<file path="config.mk">
export PLATFORM = asap7
export DESIGN_NAME = inst_loader
export DESIGN_NICKNAME = d
export VERILOG_FILES = /design/src/rtl/inst_loader_pkg.sv /design/src/rtl/inst_loader_encode.sv /design/src/rtl/inst_loader.sv
export SDC_FILE = /design/constraint.sdc
export NUM_CORES = 1
export LEC_CHECK = 0
export BUFFER_PORTS_ARGS = -buffer_cell BUFx2_ASAP7_75t_R
export CORE_MARGIN = 1
export CORE_UTILIZATION = 55
export CORNER = TC
export CTS_CLUSTER_DIAMETER = 8
export DETAILED_ROUTE_END_ITERATION = 8
export PLACE_DENSITY = 0.89
export SYNTH_ARGS = -nofsm -noshare
export SYNTH_HDL_FRONTEND = slang
export SYNTH_SLANG_ARGS = --single-unit
</file>
<file path="constraint.sdc">
# times in ps, capacitances in fF
create_clock -name CLK -period 460 [get_ports CLK]
set_input_delay 92 -clock CLK [delete_from_list [all_inputs] [get_ports CLK]]
set_output_delay 92 -clock CLK [all_outputs]
set_load 5 [all_outputs]
</file>
<file path="src/rtl/inst_loader_pkg.sv">
// Shared codes for the instruction loader: record kinds, ALU commands,
// condition/op-class fields, fixed BX pattern and FSM states.
package inst_loader_pkg;

  typedef enum logic [2:0] {
    KIND_DP_REG = 3'd0,
    KIND_DP_IMM = 3'd1,
    KIND_LDR    = 3'd2,
    KIND_STR    = 3'd3,
    KIND_B      = 3'd4,
    KIND_BL     = 3'd5,
    KIND_BX     = 3'd6,
    KIND_ILL    = 3'd7
  } kind_e;

  localparam logic [3:0] CMD_AND = 4'b0000;
  localparam logic [3:0] CMD_SUB = 4'b0010;
  localparam logic [3:0] CMD_ADD = 4'b0100;
  localparam logic [3:0] CMD_CMP = 4'b1010;
  localparam logic [3:0] CMD_ORR = 4'b1100;
  localparam logic [3:0] CMD_MOV = 4'b1101;

  localparam logic [3:0] COND_AL = 4'b1110;

  localparam logic [1:0] OPC_DP  = 2'b00;
  localparam logic [1:0] OPC_MEM = 2'b01;
  localparam logic [1:0] OPC_BR  = 2'b10;

  // Bits [25:20] of the memory-class word (I=0, P=1, U=1, B=0, W=0, L).
  localparam logic [5:0] MEM_LDR = 6'b011001;
  localparam logic [5:0] MEM_STR = 6'b011000;

  localparam logic [23:0] BX_PATTERN = 24'h12FFF1;

  // state    | meaning
  // ST_STOP  | after reset, waiting for START
  // ST_IDLE  | ready for a field record
  // ST_WRITE | one-cycle memory write of the registered word
  // ST_DONE  | program complete, waiting for START
  typedef enum logic [1:0] {
    ST_STOP  = 2'd0,
    ST_IDLE  = 2'd1,
    ST_WRITE = 2'd2,
    ST_DONE  = 2'd3
  } state_e;

  function automatic logic cmd_legal(input logic [3:0] cmd);
    return (cmd == CMD_AND) || (cmd == CMD_SUB) || (cmd == CMD_ADD) ||
           (cmd == CMD_CMP) || (cmd == CMD_ORR) || (cmd == CMD_MOV);
  endfunction

endpackage

</file>
<file path="src/rtl/inst_loader_encode.sv">
// Combinational field packer: turns one field record into a 32-bit
// instruction word and flags records that have no legal encoding.
module inst_encode
  import inst_loader_pkg::*;
(
  input  logic [2:0]  kind_i,
  input  logic [3:0]  cond_i,
  input  logic [3:0]  cmd_i,
  input  logic        s_i,
  input  logic [3:0]  rn_i,
  input  logic [3:0]  rd_i,
  input  logic [3:0]  rm_i,
  input  logic [11:0] imm12_i,
  input  logic [23:0] imm24_i,
  output logic [31:0] word_o,
  output logic        illegal_o
);

  logic is_cmp;
  assign is_cmp = (cmd_i == CMD_CMP);

  // Pack fields by record kind; CMP always sets flags and has no destination.
  always_comb begin
    word_o    = '0;
    illegal_o = 1'b0;
    case (kind_i)
      KIND_DP_REG, KIND_DP_IMM: begin
        if (!cmd_legal(cmd_i)) begin
          illegal_o = 1'b1;
        end else begin
          word_o[31:28] = cond_i;
          word_o[27:26] = OPC_DP;
          word_o[25]    = (kind_i == KIND_DP_IMM);
          word_o[24:21] = cmd_i;
          word_o[20]    = s_i | is_cmp;
          word_o[19:16] = rn_i;
          word_o[15:12] = is_cmp ? 4'd0 : rd_i;
          if (kind_i == KIND_DP_IMM) word_o[11:0] = imm12_i;
          else                       word_o[3:0]  = rm_i;
        end
      end
      KIND_LDR, KIND_STR: begin
        word_o[31:28] = cond_i;
        word_o[27:26] = OPC_MEM;
        word_o[25:20] = (kind_i == KIND_LDR) ? MEM_LDR : MEM_STR;
        word_o[19:16] = rn_i;
        word_o[15:12] = rd_i;
        word_o[11:0]  = imm12_i;
      end
      KIND_B, KIND_BL: begin
        word_o[31:28] = cond_i;
        word_o[27:26] = OPC_BR;
        word_o[25]    = 1'b1;
        word_o[24]    = (kind_i == KIND_BL);
        word_o[23:0]  = imm24_i;
      end
      KIND_BX: begin
        word_o[31:28] = cond_i;
        word_o[27:4]  = BX_PATTERN;
        word_o[3:0]   = rm_i;
      end
      default: illegal_o = 1'b1;
    endcase
  end

endmodule

</file>
<file path="src/rtl/inst_loader.sv">
// Instruction loader: accepts field records, encodes them and writes the
// words to consecutive instruction-memory addresses starting at 0.
module inst_loader
  import inst_loader_pkg::*;
#(
  parameter int DEPTH = 64,
  parameter int AW    = 8
) (
  input  logic                   CLK,
  input  logic                   RESET,
  input  logic                   START,
  input  logic                   IN_VALID,
  output logic                   IN_READY,
  input  logic [2:0]             KIND,
  input  logic [3:0]             COND,
  input  logic [3:0]             CMD,
  input  logic                   S,
  input  logic [3:0]             RN,
  input  logic [3:0]             RD,
  input  logic [3:0]             RM,
  input  logic [11:0]            IMM12,
  input  logic [23:0]            IMM24,
  input  logic                   LAST,
  output logic                   MEM_WE,
  output logic [AW-1:0]          MEM_ADDR,
  output logic [31:0]            MEM_WDATA,
  output logic                   DONE,
  output logic                   ERR,
  output logic                   OVF,
  output logic [$clog2(DEPTH):0] COUNT
);

  localparam int CW = $clog2(DEPTH) + 1;
  localparam logic [AW-1:0] ADDR_WRAP = AW'((DEPTH - 1) * 4);

  state_e          state_q, state_d;
  logic [AW-1:0]   addr_q, addr_d;
  logic [CW-1:0]   count_q, count_d;
  logic            err_q, err_d;
  logic            ovf_q, ovf_d;
  logic            last_q, last_d;
  logic [AW-1:0]   mem_addr_q, mem_addr_d;
  logic [31:0]     mem_wdata_q, mem_wdata_d;

  logic [31:0]     enc_word;
  logic            enc_illegal;

  inst_encode u_encode (
    .kind_i    (KIND),
    .cond_i    (COND),
    .cmd_i     (CMD),
    .s_i       (S),
    .rn_i      (RN),
    .rd_i      (RD),
    .rm_i      (RM),
    .imm12_i   (IMM12),
    .imm24_i   (IMM24),
    .word_o    (enc_word),
    .illegal_o (enc_illegal)
  );

  // Next-state, address/count bookkeeping and write-port capture.
  always_comb begin
    state_d     = state_q;
    addr_d      = addr_q;
    count_d     = count_q;
    err_d       = err_q;
    ovf_d       = ovf_q;
    last_d      = last_q;
    mem_addr_d  = mem_addr_q;
    mem_wdata_d = mem_wdata_q;
    case (state_q)
      ST_STOP, ST_DONE: begin
        if (START) begin
          state_d = ST_IDLE;
          addr_d  = '0;
          count_d = '0;
          err_d   = 1'b0;
          ovf_d   = 1'b0;
        end
      end
      ST_IDLE: begin
        if (IN_VALID) begin
          if (enc_illegal) begin
            err_d   = 1'b1;
            state_d = LAST ? ST_DONE : ST_IDLE;
          end else begin
            mem_addr_d  = addr_q;
            mem_wdata_d = enc_word;
            last_d      = LAST;
            state_d     = ST_WRITE;
          end
        end
      end
      ST_WRITE: begin
        count_d = count_q + CW'(1);
        if (addr_q == ADDR_WRAP) begin
          addr_d = '0;
          ovf_d  = 1'b1;
        end else begin
          addr_d = addr_q + AW'(4);
        end
        state_d = last_q ? ST_DONE : ST_IDLE;
      end
      default: state_d = ST_STOP;
    endcase
  end

  // State and datapath registers with synchronous reset.
  always_ff @(posedge CLK) begin
    if (RESET) begin
      state_q     <= ST_STOP;
      addr_q      <= '0;
      count_q     <= '0;
      err_q       <= 1'b0;
      ovf_q       <= 1'b0;
      last_q      <= 1'b0;
      mem_addr_q  <= '0;
      mem_wdata_q <= '0;
    end else begin
      state_q     <= state_d;
      addr_q      <= addr_d;
      count_q     <= count_d;
      err_q       <= err_d;
      ovf_q       <= ovf_d;
      last_q      <= last_d;
      mem_addr_q  <= mem_addr_d;
      mem_wdata_q <= mem_wdata_d;
    end
  end

  assign IN_READY  = (state_q == ST_IDLE);
  assign MEM_WE    = (state_q == ST_WRITE);
  assign DONE      = (state_q == ST_DONE);
  assign MEM_ADDR  = mem_addr_q;
  assign MEM_WDATA = mem_wdata_q;
  assign ERR       = err_q;
  assign OVF       = ovf_q;
  assign COUNT     = count_q;

endmodule

</file>
### Word level (Yosys, flattened, before mapping)

Cells that the tools add are included.

* add/sub/neg operators: 2
* eq/ne operators: 19
* multiplexer cells: 25
* bitwise logic cells: 2
* reduce and logical (&&, ||, !) cells: 20

Operators by type and width (number)
* $pmux W32 S4: 1
* $mux W32: 1
* $mux W8: 3
* $pmux W8 S2: 1
* $pmux W7 S2: 1
* $eq A4 B4 Y1 const B: 3
* $mux W2: 5
* $eq A3 B3 Y1 const B: 3
* $add A8 B3 Y8 const B: 1
* $eq A8 B8 Y1 const B: 1
* $mux W4: 2
* $reduce_or A2 Y1: 4
* $add A7 B1 Y7 const B: 1
* $mux W7: 1
* $eq A3 B2 Y1 const B: 2
* $mux W1: 6
* $pmux W1 S2: 3
* $pmux W2 S3: 1
* $reduce_and A3 Y1: 2
* $logic_or A1 B1 Y1: 5
* $reduce_or A5 Y1: 1
* $eq A2 B2 Y1 const B: 2
* $eq A4 B2 Y1 const B: 1
* $eq A4 B3 Y1 const B: 1
* 12 further kinds: 16

* register bits: 60
* output and inout port bits: 52
* word-level logic and storage cells: 76

### Depth between registers and ports, before layout

Gate-level depths: netlist of run 1.

* word-level depth: 11
* depth in mapped cells: 9

### Cells and area by module

A second synthesis of run 1 with hierarchy kept.

* cells, all modules: 395
* area, all modules: 47.647 sq um

Modules (own cells, without submodules)
* inst_loader: instances 1, cells an instance 287, area each 36.552 sq um, seq. area each 16.330 sq um
* inst_encode: instances 1, cells an instance 108, area each 11.095 sq um, seq. area each 0.000 sq um

### Worst setup path after synthesis of run 1

No wires, ideal clock.

* path type: input to register
* start: input port KIND[0]
* end: register mem_wdata_q[20], in the netlist MEM_WDATA[20]
* library setup time: 20.1 ps
* arrival: 278.8 ps
* data required time: 439.9 ps
* slack: 161.1 ps
* stages: 8
* buffers on the path: 3
* cell sequence: BUFx3 AND3x4 NOR2x1 AO221x1 BUFx6f NAND2x2 BUFx3 OA211x2

* word-level cells in the longest chain between the ends: 5
* elaborated cells on any way between the ends: 16

RTL lines
* from (decl): line inst_loader.sv:14 `input logic [2:0] KIND,`
* $eq A3 B2 Y1, or another cell as far along: line inst_loader_encode.sv:26 `case (kind_i)`
* $reduce_or A5 Y1 (no line) / $reduce_or A2 Y1 (equally long branches)
* $pmux W1 S2: line inst_loader_encode.sv:26
* $not A1 Y1 (no line)
* $reduce_and A3 Y1 (no line)
* to (signal assigned): line inst_loader.sv:128 `mem_wdata_q <= mem_wdata_d;`
* to (decl): line inst_loader.sv:43 `logic [31:0] mem_wdata_q, mem_wdata_d;`

Parallel ways exist; a longest one is shown, timed or not.
A chain may end at the register's enable or synchronous reset.

### Final worst setup path of run 1

* start: register state_q[1]
* end: output port MEM_WE

* word-level cells in the longest chain between the ends: 1

RTL lines
* from (decl): line inst_loader.sv:36 `state_e state_q, state_d;`
* from (signal assigned): line inst_loader.sv:121 `state_q <= state_d;`
* $eq A2 B2 Y1: line inst_loader.sv:133 `assign MEM_WE = (state_q == ST_WRITE);`
* to (decl): line inst_loader.sv:24 `output logic MEM_WE,`

Every way passes these cells.

==> impl_metrics.ini, run 1 <==
[critical_path]
crit_type = flop to primary output
critPathArrivalTime_ps = 315
worstPathRequired_ps = 368
critical_path.max_fanout = 10
critPathLaunchType = flop
cp-end-kind = primary output

[sta]
fin_ws_ps = 53.0
hold_ws_ps = 48.0
final.setup_skew_ps = 6.71
fmax_mhz = 2460
fin_crit_ps = 407
setup_tns_ps = 0
max_slew_margin_pct = 36.1
timing.final.crit_share_pct = 88.5
finalHoldViolCount = 0
drv_slew = 0
finalSetupViolCount = 0
worstMarginPinSlew_ps = 205
rsz0062_at_grt = false

[detailed_routing]
vias_per_cell = 7.28
routedWlPerCell_um = 1.94
wl_m2_um = 359
wl_m4_um = 139
drt-total-wl_mm = 1.06
dr.first_iter.drc_count = 134
drc = 0
wl_m3_um = 478
route.vias.total = 3967
drtAntennaViolNets = 0
first_pass_iters = 3

[logic_synthesis]
synthArstFlopShare_pct = 0
ys_types = 33
syn_area_um2 = 46.4
seq_area_frac_synth_pct = 35.2
synth_simple_gate_area_share_pct = 15.7
synth_comb_area_leader = compound AO/OA/AOI/OAI gates
synth_area_leaders = DFFHQNx1, AO21x1, OA211x2, INVx1, AO32x1
synth_fa_ha_area_share_pct = 0.565
syn_inst = 382
synth_top_area_share_pct = 35.2
yosys_warnings = 1
syn_avg_cell_area_um2 = 0.122
synth_seq_cells = 56
synth_xor_area_share_pct = 0
yosysTopAreaCell = DFFHQNx1
synth-main-ff-cell = DFFHQNx1
synth_compound_area_share_pct = 36.1

[place]
gp_congestion = 0.559
portBuffers = 114
dpl_worst_slack_ps = 90.7
place_area_um2 = 54.4
dp_hpwl_um = 821

[worst_hold_path]
hp-class = input pin to flop

[cts]
cts_buffers = 5
clock_latency_ps = 61
cts_tree = done
cts_resized = 0
htreeDepth = 2
post-cts-setup-buffer-count = 0
clk_pin_slew_ps = 53
cts_root_buffer = BUFx2
clock-sinks = 56
cts.hold.buffers_added = 0
cts_buffer_depth = 2

[final_layout]
drive_above_1_share_pct = 39.2
antenna_cells = 0
multi_input_area_um2 = 24.3
seq_area_um2 = 16.3
syn2layout_area_growth_pct = 18.4
final_nets = 543
fin_area_um2 = 55.0
fillerInstances = 455

[pwr]
pwr-share-clk_pct = 15.8
p_leak_nw = 48.8
power.density_nw_per_um2 = 7310
swShare_pct = 37.3
ir_worst_vdd_v = 0.00196
p_comb_share_pct = 39.4
intPower_mw = 0.252
p_switching_mw = 0.150
seqPwrFrac_pct = 44.8

[global_routing]
track_usage_pct = 10.3
grt_max_degree = 36
grt_first_pass_wirelength_mm = 1.67
grt_pass1_vias = 3789
grt-ovfl-total = 0

[die]
io_pins = 117
die_h_um = 11.2
start_util_pct = 57.1
core_um2 = 81.3
rows = 33
dieWidth_um = 11.2
die-area_um2 = 125

[job]
maxCapViolations = 0

[outcome]
status = completed
[through the flow]
stage / instances / util [%] / power (mW)
2_1_floorplan: 383 / - / 0.313
3_3_place_gp: 537 / 66.8 / 0.342
3_5_place_dp: 537 / 66.8 / 0.344
4_1_cts: 545 / 67.6 / 0.401
5_1_grt: 545 / 67.6 / 0.412
6_report: 545 / 67.6 / 0.402
[cell usage in the layout (no fill, tap or decap), types with 3 or more instances in the layout]
cell type    n
AOI22x1      5
OA21x2       8
AOI21x1     11
AND3x1       9
OA211x2     28
AO222x2      4
OR3x1       16
AND2x2      10
AND4x1       9
INVx1       66
OR2x2        3
OAI21x1      3
BUFx2      120
NAND2x1     13
AOI221x1     6
BUFx3        5
AO22x1       6
AO21x1      54
AO32x1      15
NOR2x1      12
DFFHQNx1    56
[synthesized netlist by cell type, types with 4 or more instances]
cell	n
AOI21x1	11
AND2x2	10
AOI22x1	5
OA211x2	28
AO21x1	54
OA21x2	8
DFFHQNx1	56
AO22x1	6
BUFx3	6
BUFx2	19
AND3x1	9
AND4x1	9
AOI221x1	6
AO32x1	15
NAND2x1	13
BUFx6f	6
INVx1	66
AO222x2	4
OR3x1	16
NOR2x1	12
[sequential cells by signal (all words and copies together) (netlist names)]
name,count
COUNT,7
state_q,2
addr_q,6
MEM_WDATA,32
OVF,1
ERR,1
last_q,1
MEM_ADDR,6
[final cells by class]
class                           instances  area share (%)
Timing Repair Buffer                  119            15.9
Inverter                               67            5.36
Multi-Input combinational cell        227            44.2
Sequential cell                        56            29.7
Clock buffer                            6           0.796
Tie cell                                2           0.159
Tap cell                               66            3.50
Clock inverter                          2           0.345
[worst max-delay path: stages, from the launching register on]
cell	delay (ps)
DFFHQNx1	87
INVx1	32
NAND2x1	55
INVx2	39
BUFx2	39
[worst paths after layout]
| kind | slack [ps] | end | cells past startpoint | start |
|---|---|---|---|---|
| worst max-delay path | 53 | MEM_WE | 4 | state_q[1] |
| worst min-delay path | 48 | MEM_WDATA[21] | 3 | IMM24[21] |
| worst max register to register | 94 | MEM_WDATA[0] | 4 | state_q[0] |
| worst min register to register | 51 | ERR | 1 | ERR |
[cell families (layout without fill, tap and decap cells)]
family,Yosys count,count (layout)
AO/OA/AOI/OAI,147,147
adder cells (fa/ha/maj),2,2
buffers and inverters,98,194
flip-flops,56,56
other,1,2
AND/OR/NAND/NOR,78,78
[power groups by stage]
stage	clock [mW]	sequential [mW]	combinational [mW]
2_1_floorplan	0	0.183	0.130
3_3_place_gp	0	0.187	0.155
3_5_place_dp	0	0.187	0.157
4_1_cts	0.0635	0.180	0.158
5_1_grt	0.0669	0.181	0.164
6_report	0.0636	0.180	0.158
[metal layers]
layer	vias to the layer above	GRT usage [%]	part of all wire, %
M1	1535	-	-
M2	2035	21.9	34
M3	322	19.4	45
M4	75	4.19	13
M5	0	5.26	7.8
M6	0	0	0
M7	-	0	0
(Power assumes the default switching activity.)
==> inputs of run 2 (changes only) <==
--- a/config.mk
+++ b/config.mk
@@ -5,13 +5,13 @@
 export SDC_FILE = /design/constraint.sdc
 export NUM_CORES = 1
 export LEC_CHECK = 0
-export BUFFER_PORTS_ARGS = -buffer_cell BUFx2_ASAP7_75t_R
 export CORE_MARGIN = 1
 export CORE_UTILIZATION = 55
 export CORNER = TC
 export CTS_CLUSTER_DIAMETER = 8
 export DETAILED_ROUTE_END_ITERATION = 8
-export PLACE_DENSITY = 0.89
+export DONT_BUFFER_PORTS = 1
+export PLACE_DENSITY = 0.77
 export SYNTH_ARGS = -nofsm -noshare
 export SYNTH_HDL_FRONTEND = slang
 export SYNTH_SLANG_ARGS = --single-unit
==> run 2 against run 1 <==
Wire length decreased by 7.0%. Setup slack improved by 29 ps. Final cell count decreased by 21%. Combinational power decreased by 19%. Cell area decreased by 15%. Register-to-register slack improved by 72 ps. Sequential power about the same. Total power decreased by 7.0%. Die area unchanged. Clock power increased by 3%. First-iteration DRC count decreased by 27%. Critical endpoint unchanged.
==> impl_metrics.ini, run 2 (synthesized netlist as in run 1, its figures left out) <==
[outcome]
status = completed

[sta]
rsz0062_at_grt = false
drv_slew = 0
worstMarginPinSlew_ps = 221
setup_tns_ps = 0
final.setup_skew_ps = 6.23
fmax_mhz = 2640
finalHoldViolCount = 0
max_slew_margin_pct = 30.9
timing.final.crit_share_pct = 82.3
finalSetupViolCount = 0
fin_crit_ps = 379

[final_layout]
final_cell_mix = INVx1, DFFHQNx1, AO21x1
fillerInstances = 453
largest_reg_flops = 32
final_nets = 428
drive_above_1_share_pct = 20.1
antenna_cells = 0
fin_area_um2 = 46.6
layout.cells.most_common = INVx1
syn2layout_area_growth_pct = 0.376

[detailed_routing]
dr.first_iter.drc_count = 98
routedWlPerCell_um = 2.29
drtAntennaViolNets = 0
first_pass_iters = 3
drc = 0
drt-total-wl_um = 986
vias_per_cell = 7.94
route.vias.total = 3416

[cts]
cts_resized = 0
post-cts-setup-buffer-count = 0
clock_latency_ps = 61
clk_pin_slew_ps = 53
cts_tree = done
clock-sinks = 56
cts_buffer_depth = 2
cts_buffers = 5
cts_root_buffer = BUFx2
cts.hold.buffers_added = 0
htreeDepth = 2

[critical_path]
cpMaxStageDelayCell = DFFHQNx1
cp-end-kind = primary output
critPathArrivalTime_ps = 287
worstPathRequired_ps = 368
critical_path.max_fanout = 10
worstPathCellList = INVx1 > NAND2x1 > INVx2
reg2reg_from = state_q[1]
crit_type = flop to primary output
cp-startpoint = state_q[1]
critPathMaxStageDelay_ps = 86
cp_num_buf_inv = 2
critPathLaunchType = flop
cp_top_family = flip-flops

[global_routing]
grt_pass1_vias = 3111
grt_first_pass_wirelength_mm = 1.51
grt-ovfl-total = 0
grt_max_degree = 36
track_usage_pct = 9.41

[die]
die_h_um = 11.2
start_util_pct = 57.1
core_um2 = 81.3
die-area_um2 = 125
rows = 33
dieWidth_um = 11.2
io_pins = 117

[pwr]
ir_worst_vdd_v = 0.00210
p_leak_nw = 38.3
power.density_nw_per_um2 = 8020

[place]
portBuffers = 0
dp_hpwl_um = 720
gp_congestion = 0.549
place_area_um2 = 46.0

[worst_hold_path]
hold_path_startpoint = RESET
hp-class = input pin to flop

[job]
maxCapViolations = 0
==> run 2: cell count changes in the layout (fill, tap and decap cells not counted), sizes merged <==
cell	change
BUF	-116
INV	+1
==> run 2: per-layer routing <==
layer	vias to the layer above	track usage (%)	wire [um]
M7	-	0	0
M6	0	0	0
M5	0	5.70	100
M4	76	3.86	115
M3	239	16.2	407
M2	1796	21.0	362
M1	1305	-	-
==> run 2: worst paths after layout <==
check	depth (start not counted)	slack, ps	endpoint
worst max-delay path	3	81	MEM_WE
worst min-delay path	1	17	MEM_WDATA[22]
worst max register to register	5	166	ERR
worst min register to register	1	53	OVF
==> run 2: power breakdown <==
group	switching (mW)	internal, mW	total [mW]
Clock	0.0502	0.0153	0.0654
Combinational	0.0809	0.0472	0.128
Sequential	0.0101	0.170	0.180
==> run 2: area by class of cell <==
cell class / count / area [um2] / area share (%)
tie: 2 / 0.0875 / 0.188
clock inverter: 3 / 0.277 / 0.594
inverter: 67 / 2.95 / 6.32
timing repair buffer: 4 / 0.350 / 0.751
tap: 66 / 1.92 / 4.13
clock buffer: 5 / 0.365 / 0.782
multi-input combinational: 227 / 24.3 / 52.2
sequential: 56 / 16.3 / 35.0
==> run 2: per-stage QoR <==
step / setup WS, ps / hold slack, ps / utilization, % / instances / power (mW)
after floorplan: 161 / 50.6 / - / 383 / 0.313
after global placement: 147 / 53.3 / 56.5 / 422 / 0.314
after detailed placement: 143 / 53.8 / 56.5 / 422 / 0.315
after CTS: 83.3 / 13.2 / 57.3 / 430 / 0.373
after global routing: 68.6 / 12.8 / 57.3 / 430 / 0.383
final: 81.5 / 16.6 / 57.3 / 430 / 0.374
